### src/rtl/areg_mp.sv
// ---------------------------------------------------------------------------
// areg_mp -- multi-ported accumulating register file
//
// A DEPTH x WIDTH register file with NRD combinational read ports and one
// write port. A write either replaces an entry or adds its operand to the
// entry, and a per-bit mask picks which bits change. An accepted write sits
// in a one-entry pending stage for a cycle and then commits to the file.
// Reads and the accumulate path both forward from the pending stage, so
// back-to-back accumulates to one address never stall.
//
// A bulk clear (clr) walks the whole file one entry per cycle, zeroing
// entries 0..DEPTH-1 while busy is high.
//
// Optional feature (macro AREG_MIRROR_EN): every committed write to the
// lower half of the file is also copied to addr + DEPTH/2, and forwarding
// matches the mirror address as well.
//
// Ports:
//   clk   in   clock; all state updates on the rising edge
//   rst   in   asynchronous active-high reset
//   ra    in   NRD read addresses, port k at [k*AW +: AW]
//   rval  out  NRD read data words, port k at [k*WIDTH +: WIDTH]
//   w     in   write request
//   y     in   write mode: 1 = replace, 0 = accumulate
//   wa    in   write address
//   wval  in   write operand
//   mask  in   bit enable: 1 = take the new bit, 0 = keep the old bit
//   clr   in   bulk-clear request
//   busy  out  high while a bulk clear is in progress
// ---------------------------------------------------------------------------
module areg_mp #(
    parameter int WIDTH = 32,
    parameter int DEPTH = 16,
    parameter int NRD   = 2,
    localparam int AW   = $clog2(DEPTH)
) (
    input  logic                 clk,
    input  logic                 rst,
    input  logic [NRD*AW-1:0]    ra,
    output logic [NRD*WIDTH-1:0] rval,
    input  logic                 w,
    input  logic                 y,
    input  logic [AW-1:0]        wa,
    input  logic [WIDTH-1:0]     wval,
    input  logic [WIDTH-1:0]     mask,
    input  logic                 clr,
    output logic                 busy
);

    typedef enum logic {
        IDLE,
        CLEAR
    } state_t;

    state_t           state_q, state_d;
    logic [AW-1:0]    cnt_q, cnt_d;

    logic             pendValid_q, pendValid_d;
    logic [AW-1:0]    pendAddr_q, pendAddr_d;
    logic [WIDTH-1:0] pendData_q, pendData_d;

    logic [WIDTH-1:0] mem_q [DEPTH];
    logic [WIDTH-1:0] mem_d [DEPTH];

    logic             writeAccept;
    logic [WIDTH-1:0] writeCur;
    logic [WIDTH-1:0] writeNew;
    logic [WIDTH-1:0] writeData;

`ifdef AREG_MIRROR_EN
    localparam logic [AW-1:0] HALF = AW'(DEPTH / 2);
`endif

    // True when the pending entry supplies the value seen at addr. With
    // mirroring, a lower-half pending write is also visible at its mirror.
    function automatic logic pendHit(input logic [AW-1:0] addr,
                                     input logic          valid,
                                     input logic [AW-1:0] pAddr);
        logic hit;
        hit = valid && (addr == pAddr);
`ifdef AREG_MIRROR_EN
        if (valid && !pAddr[AW-1] && (addr == (pAddr | HALF))) begin
            hit = 1'b1;
        end
`endif
        return hit;
    endfunction

    assign busy = (state_q == CLEAR);

    // Read ports: pending data overrides the file so a write is visible the
    // cycle after it is accepted, before it has actually committed.
    always_comb begin
        rval = '0;
        for (int k = 0; k < NRD; k++) begin
            if (pendHit(ra[k*AW +: AW], pendValid_q, pendAddr_q)) begin
                rval[k*WIDTH +: WIDTH] = pendData_q;
            end else begin
                rval[k*WIDTH +: WIDTH] = mem_q[ra[k*AW +: AW]];
            end
        end
    end

    // Write datapath: the current value uses the same forwarding as the read
    // ports, so a chain of accumulates to one address sees its running sum.
    always_comb begin
        writeAccept = w && (state_q == IDLE);
        if (pendHit(wa, pendValid_q, pendAddr_q)) begin
            writeCur = pendData_q;
        end else begin
            writeCur = mem_q[wa];
        end
        writeNew  = y ? wval : (writeCur + wval);
        writeData = (writeCur & ~mask) | (writeNew & mask);
    end

    // Pending stage: holds an accepted write for exactly one cycle.
    always_comb begin
        pendValid_d = writeAccept;
        pendAddr_d  = pendAddr_q;
        pendData_d  = pendData_q;
        if (writeAccept) begin
            pendAddr_d = wa;
            pendData_d = writeData;
        end
    end

    // Clear sequencer: a clr seen in IDLE starts a walk over every entry;
    // the walk ends on the edge that zeroes the last entry.
    always_comb begin
        state_d = state_q;
        cnt_d   = cnt_q;
        case (state_q)
            IDLE: begin
                if (clr) begin
                    state_d = CLEAR;
                    cnt_d   = '0;
                end
            end
            CLEAR: begin
                if (cnt_q == AW'(DEPTH - 1)) begin
                    state_d = IDLE;
                    cnt_d   = '0;
                end else begin
                    cnt_d = cnt_q + AW'(1);
                end
            end
            default: begin
                state_d = IDLE;
                cnt_d   = '0;
            end
        endcase
    end

    // File update: commit the pending entry, then apply the clear. The clear
    // comes last so a write accepted together with clr still ends up zeroed
    // when the walk reaches it, even if that happens on the commit edge.
    always_comb begin
        for (int i = 0; i < DEPTH; i++) begin
            mem_d[i] = mem_q[i];
        end
        if (pendValid_q) begin
            mem_d[pendAddr_q] = pendData_q;
`ifdef AREG_MIRROR_EN
            if (!pendAddr_q[AW-1]) begin
                mem_d[pendAddr_q | HALF] = pendData_q;
            end
`endif
        end
        if (state_q == CLEAR) begin
            mem_d[cnt_q] = '0;
        end
    end

    // State registers; reset discards any pending write or clear in flight.
    always_ff @(posedge clk or posedge rst) begin
        if (rst) begin
            state_q     <= IDLE;
            cnt_q       <= '0;
            pendValid_q <= 1'b0;
            pendAddr_q  <= '0;
            pendData_q  <= '0;
            for (int i = 0; i < DEPTH; i++) begin
                mem_q[i] <= '0;
            end
        end else begin
            state_q     <= state_d;
            cnt_q       <= cnt_d;
            pendValid_q <= pendValid_d;
            pendAddr_q  <= pendAddr_d;
            pendData_q  <= pendData_d;
            for (int i = 0; i < DEPTH; i++) begin
                mem_q[i] <= mem_d[i];
            end
        end
    end

endmodule

### config.mk
export PLATFORM = asap7
export DESIGN_NAME = areg_mp
export DESIGN_NICKNAME = d
export VERILOG_FILES = /design/src/rtl/areg_mp.sv
export SDC_FILE = /design/constraint.sdc
export NUM_CORES = 2
export LEC_CHECK = 0
export ABC_AREA = 1
export BUFFER_PORTS_ARGS = -buffer_cell BUFx2_ASAP7_75t_R
export CORE_MARGIN = 1
export CORE_UTILIZATION = 56
export CORNER = TC
export DETAILED_ROUTE_END_ITERATION = 10
export GPL_ROUTABILITY_DRIVEN = 1
export PLACE_DENSITY = 0.74
export RECOVER_POWER = 50
export SLEW_MARGIN = 0
export SYNTH_ARGS = -nofsm -noshare
export SYNTH_HDL_FRONTEND = slang
export SYNTH_SLANG_ARGS = --single-unit
### constraint.sdc
# times in ps, capacitances in fF
create_clock -name clk -period 1940 [get_ports clk]
set_input_delay 0 -clock clk [delete_from_list [all_inputs] [get_ports clk]]
set_output_delay 0 -clock clk [all_outputs]
set_load 1 [all_outputs]
==> reports/qor.yml <==
cts_sinks: 554
synth_area_leaders: "DFFASRHQNx1, AO21x1, NAND2x1"
max-slew-margin-rel_pct: -9.34
violations: "slew limit"
cap_violations: 0
max_freq_mhz: 1320
synth_area_per_cell_um2: 0.118
firstDrtPassIters: 8
rows: 130
nets: 6555
grt_first_pass_wirelength_um: 33300
crit_top_cell: "BUFx2"
hold_viol_final: 0
grt_max_degree: 142
die_h_um: 37.3
h-tree-depth: 2
drc: 0
dr.max_layer_used: "M7"
wl_m2_um: 6210
final_cells: 6823
power_density_nw_per_um2: 2090
clk_pin_slew_ps: 16
power.switching_w: 0.000693
drv_slew: 72
cp_slowest_cell: "DFFASRHQNx1"
crit_buf_inv: 7
switching_share_pct: 44.6
endpoint_kind: "register"
cts-root-buf: "BUFx8"
power.total_w: 0.00156
ys_seq_elements: 554
ys.warnings.count: 1
die_w_um: 37.3
dp.cells: 6476
n_antenna_cell: 0
m4_length_um: 4680
num_vias: 62500
skew_ps: 10.4
globalplace.congestion: 0.624
critical_path_class: "register to register"
clk_path_buf_depth: 3
slowest_delay_ps: 101
routed_via_density: 9.16
grt_pass1_vias: 52800
grt.total_usage_pct: 19.7
drt_iter0_markers: 1877
clkLatencyLatePin_ps: 100
wl_per_cell_um: 3.47
fin_tns_setup_ps: 0
m3_length_um: 11600
crit_family: "buffers and inverters"
fin_hold_ws_ps: 12.4
wl_um: 23700
max_slew.worst_pin.slew_ps: 350
arrival_ps: 833
synth_top_area_share_pct: 30.1
p_leak_nw: 568
ant_nets: 0
yosysSeqAreaShare_pct: 30.1
min_to: "pendData_q[24]"
crit-reg2reg-launch: "pendAddr_q[3]"
pwr-share-seq_pct: 30.8
min_period_ps: 756
power_frac_comb_pct: 51.1
cts_tree: "done"
final-setup-viol-count: 0
worstRegToRegCells: 20
syn_inst: 5917
overflow: 0
rsz0062_at_grt: "false"
status: "finished with violations"
synth_area_um2: 698
rrSetupSlack_ps: 1184
final.period_utilization_pct: 39.0
hpwl_um: 13300
cp_cell_sequence: "XOR2x2 > NAND2x1 > NOR2x2 > BUFx3 > NAND2x1 > AND2x2 > INVx1 > FAx1 > INVx1 > NOR3x1 > OAI21x1 > OAI21x1 > AO21x1 > XOR2x2 > OAI21x1 > BUFx2 > AOI21x1 > BUFx2 > BUFx2 > BUFx2"
die_area_um2: 1390
p_int_w: 0.000862
ios: 146
synthDistinctLibCells: 34
area_delta_synth_final_pct: 6.77
r2r-end: "pendData_q[16]"
layout_commonest_cell: "AO21x1"
crit_path_max_fanout: 36
min_path_cells: 9
core_um2: 1240
yosysTopAreaCell: "DFFASRHQNx1"
hold_start: "mask[24]"
peakVddDrop_mv: 0.938
cp.required_ps: 2017
cts_made_buffers: 36
numPortBuffers: 145
layout_common_cells: "AO21x1, NAND2x1, INVx1"
layout-drive-gt1-share_pct: 22.9
p_clk_share_pct: 18.1
cp-start-kind: "register"
hold_class: "input port to register"
initial_core_util_pct: 56.4
how the worst max path moves through the flow:
stage,end,startpoint,cells after the start,slack (ps)
after floorplan,busy,rst,1,391
after global placement,pendData_q[24],wa[1],21,1199
after detailed placement,pendData_q[24],wa[1],21,1194
after CTS,pendData_q[16],pendAddr_q[3],20,1204
after global routing,pendData_q[16],pendAddr_q[3],20,1177
final,pendData_q[16],pendAddr_q[3],20,1184
layer usage:
layer / vias up / global-route usage, %
M1: 20600 / -
M2: 33400 / 43.3
M3: 7390 / 41.4
M4: 952 / 6.25
M5: 55 / 5.05
M6: 12 / 0.0577
M7: - / 0.366
repair_timing:
item	in CTS	in global routing
hold buffers	285	0
hold endpoints to repair	98	0
setup buffers	0	0
cell families after synthesis:
family                     Yosys count  share of synthesized area, %
and+or+nand+nor                   1335                          16.9
adders and majority gates            1                        0.0293
xor gates and xnor gates            85                          1.95
other                                1                       0.00627
AOI/OAI and AO/OA                 2712                          40.6
buffers and inverters             1229                          10.4
DFF                                554                          30.1
power groups by stage:
stage	combinational, W	clock, W	sequential (W)
3_3_place_gp	0.000740	0	0.000482
6_report	0.000794	0.000281	0.000480
2_1_floorplan	0.000648	0	0.000466
5_1_grt	0.000815	0.000288	0.000485
4_1_cts	0.000777	0.000278	0.000478
3_5_place_dp	0.000746	0	0.000484
Yosys cell counts:
| library cell | instances |
|---|---|
| OA21x2 | 191 |
| OA211x2 | 512 |
| FAx1 | 1 |
| AOI22x1 | 56 |
| BUFx5 | 3 |
| INVx4 | 1 |
| INVx2 | 1 |
| AND3x1 | 27 |
| BUFx6f | 7 |
| AO221x1 | 2 |
| NAND2x1 | 1073 |
| BUFx4f | 10 |
| NOR2x2 | 4 |
| BUFx3 | 50 |
| OAI21x1 | 273 |
| XNOR2x2 | 28 |
| NOR2x1 | 133 |
| OR2x2 | 1 |
| AND2x2 | 66 |
| OR4x1 | 1 |
| TIEHIx1 | 1 |
| AOI21x1 | 426 |
| NOR3x1 | 7 |
| DFFASRHQNx1 | 554 |
| OR3x1 | 18 |
| INVx1 | 641 |
| AO32x1 | 75 |
| AO21x1 | 1150 |
| BUFx2 | 514 |
| BUFx4 | 2 |
| AO22x1 | 2 |
| AOI211x1 | 25 |
| XOR2x2 | 57 |
| NAND3x1 | 5 |
per-stage QoR:
step | utilization, % | worst slack [ps] | area, um2
after floorplan | - | 391 | 722
after global placement | 57.4 | 1199 | 710
after detailed placement | 57.4 | 1194 | 710
after CTS | 60.2 | 1204 | 745
after global routing | 60.2 | 1177 | 745
final | 60.2 | 1184 | 745
final cells by class:
cell class | count | area (um2)
well taps | 326 | 9.51
flip-flops and latches | 554 | 210
clock inverters | 6 | 0.700
tie cells | 554 | 24.2
fillers | 6693 | 493
inverters | 643 | 28.6
repair buffers | 551 | 43.1
clock buffers | 56 | 13.9
multi-input cells | 4133 | 415
sequential cells by signal (all words and copies together), names as in the netlist:
register,flops
mem_q,512
busy,1
pendData_q,32
pendValid_q,1
cnt_q,4
pendAddr_q,4
worst min-delay path: cells and delay by family:
family,cells,cell delay [ps]
buf+inv,7,106
compound gates,2,18
No activity file was read; power rests on OpenSTA's default activity.
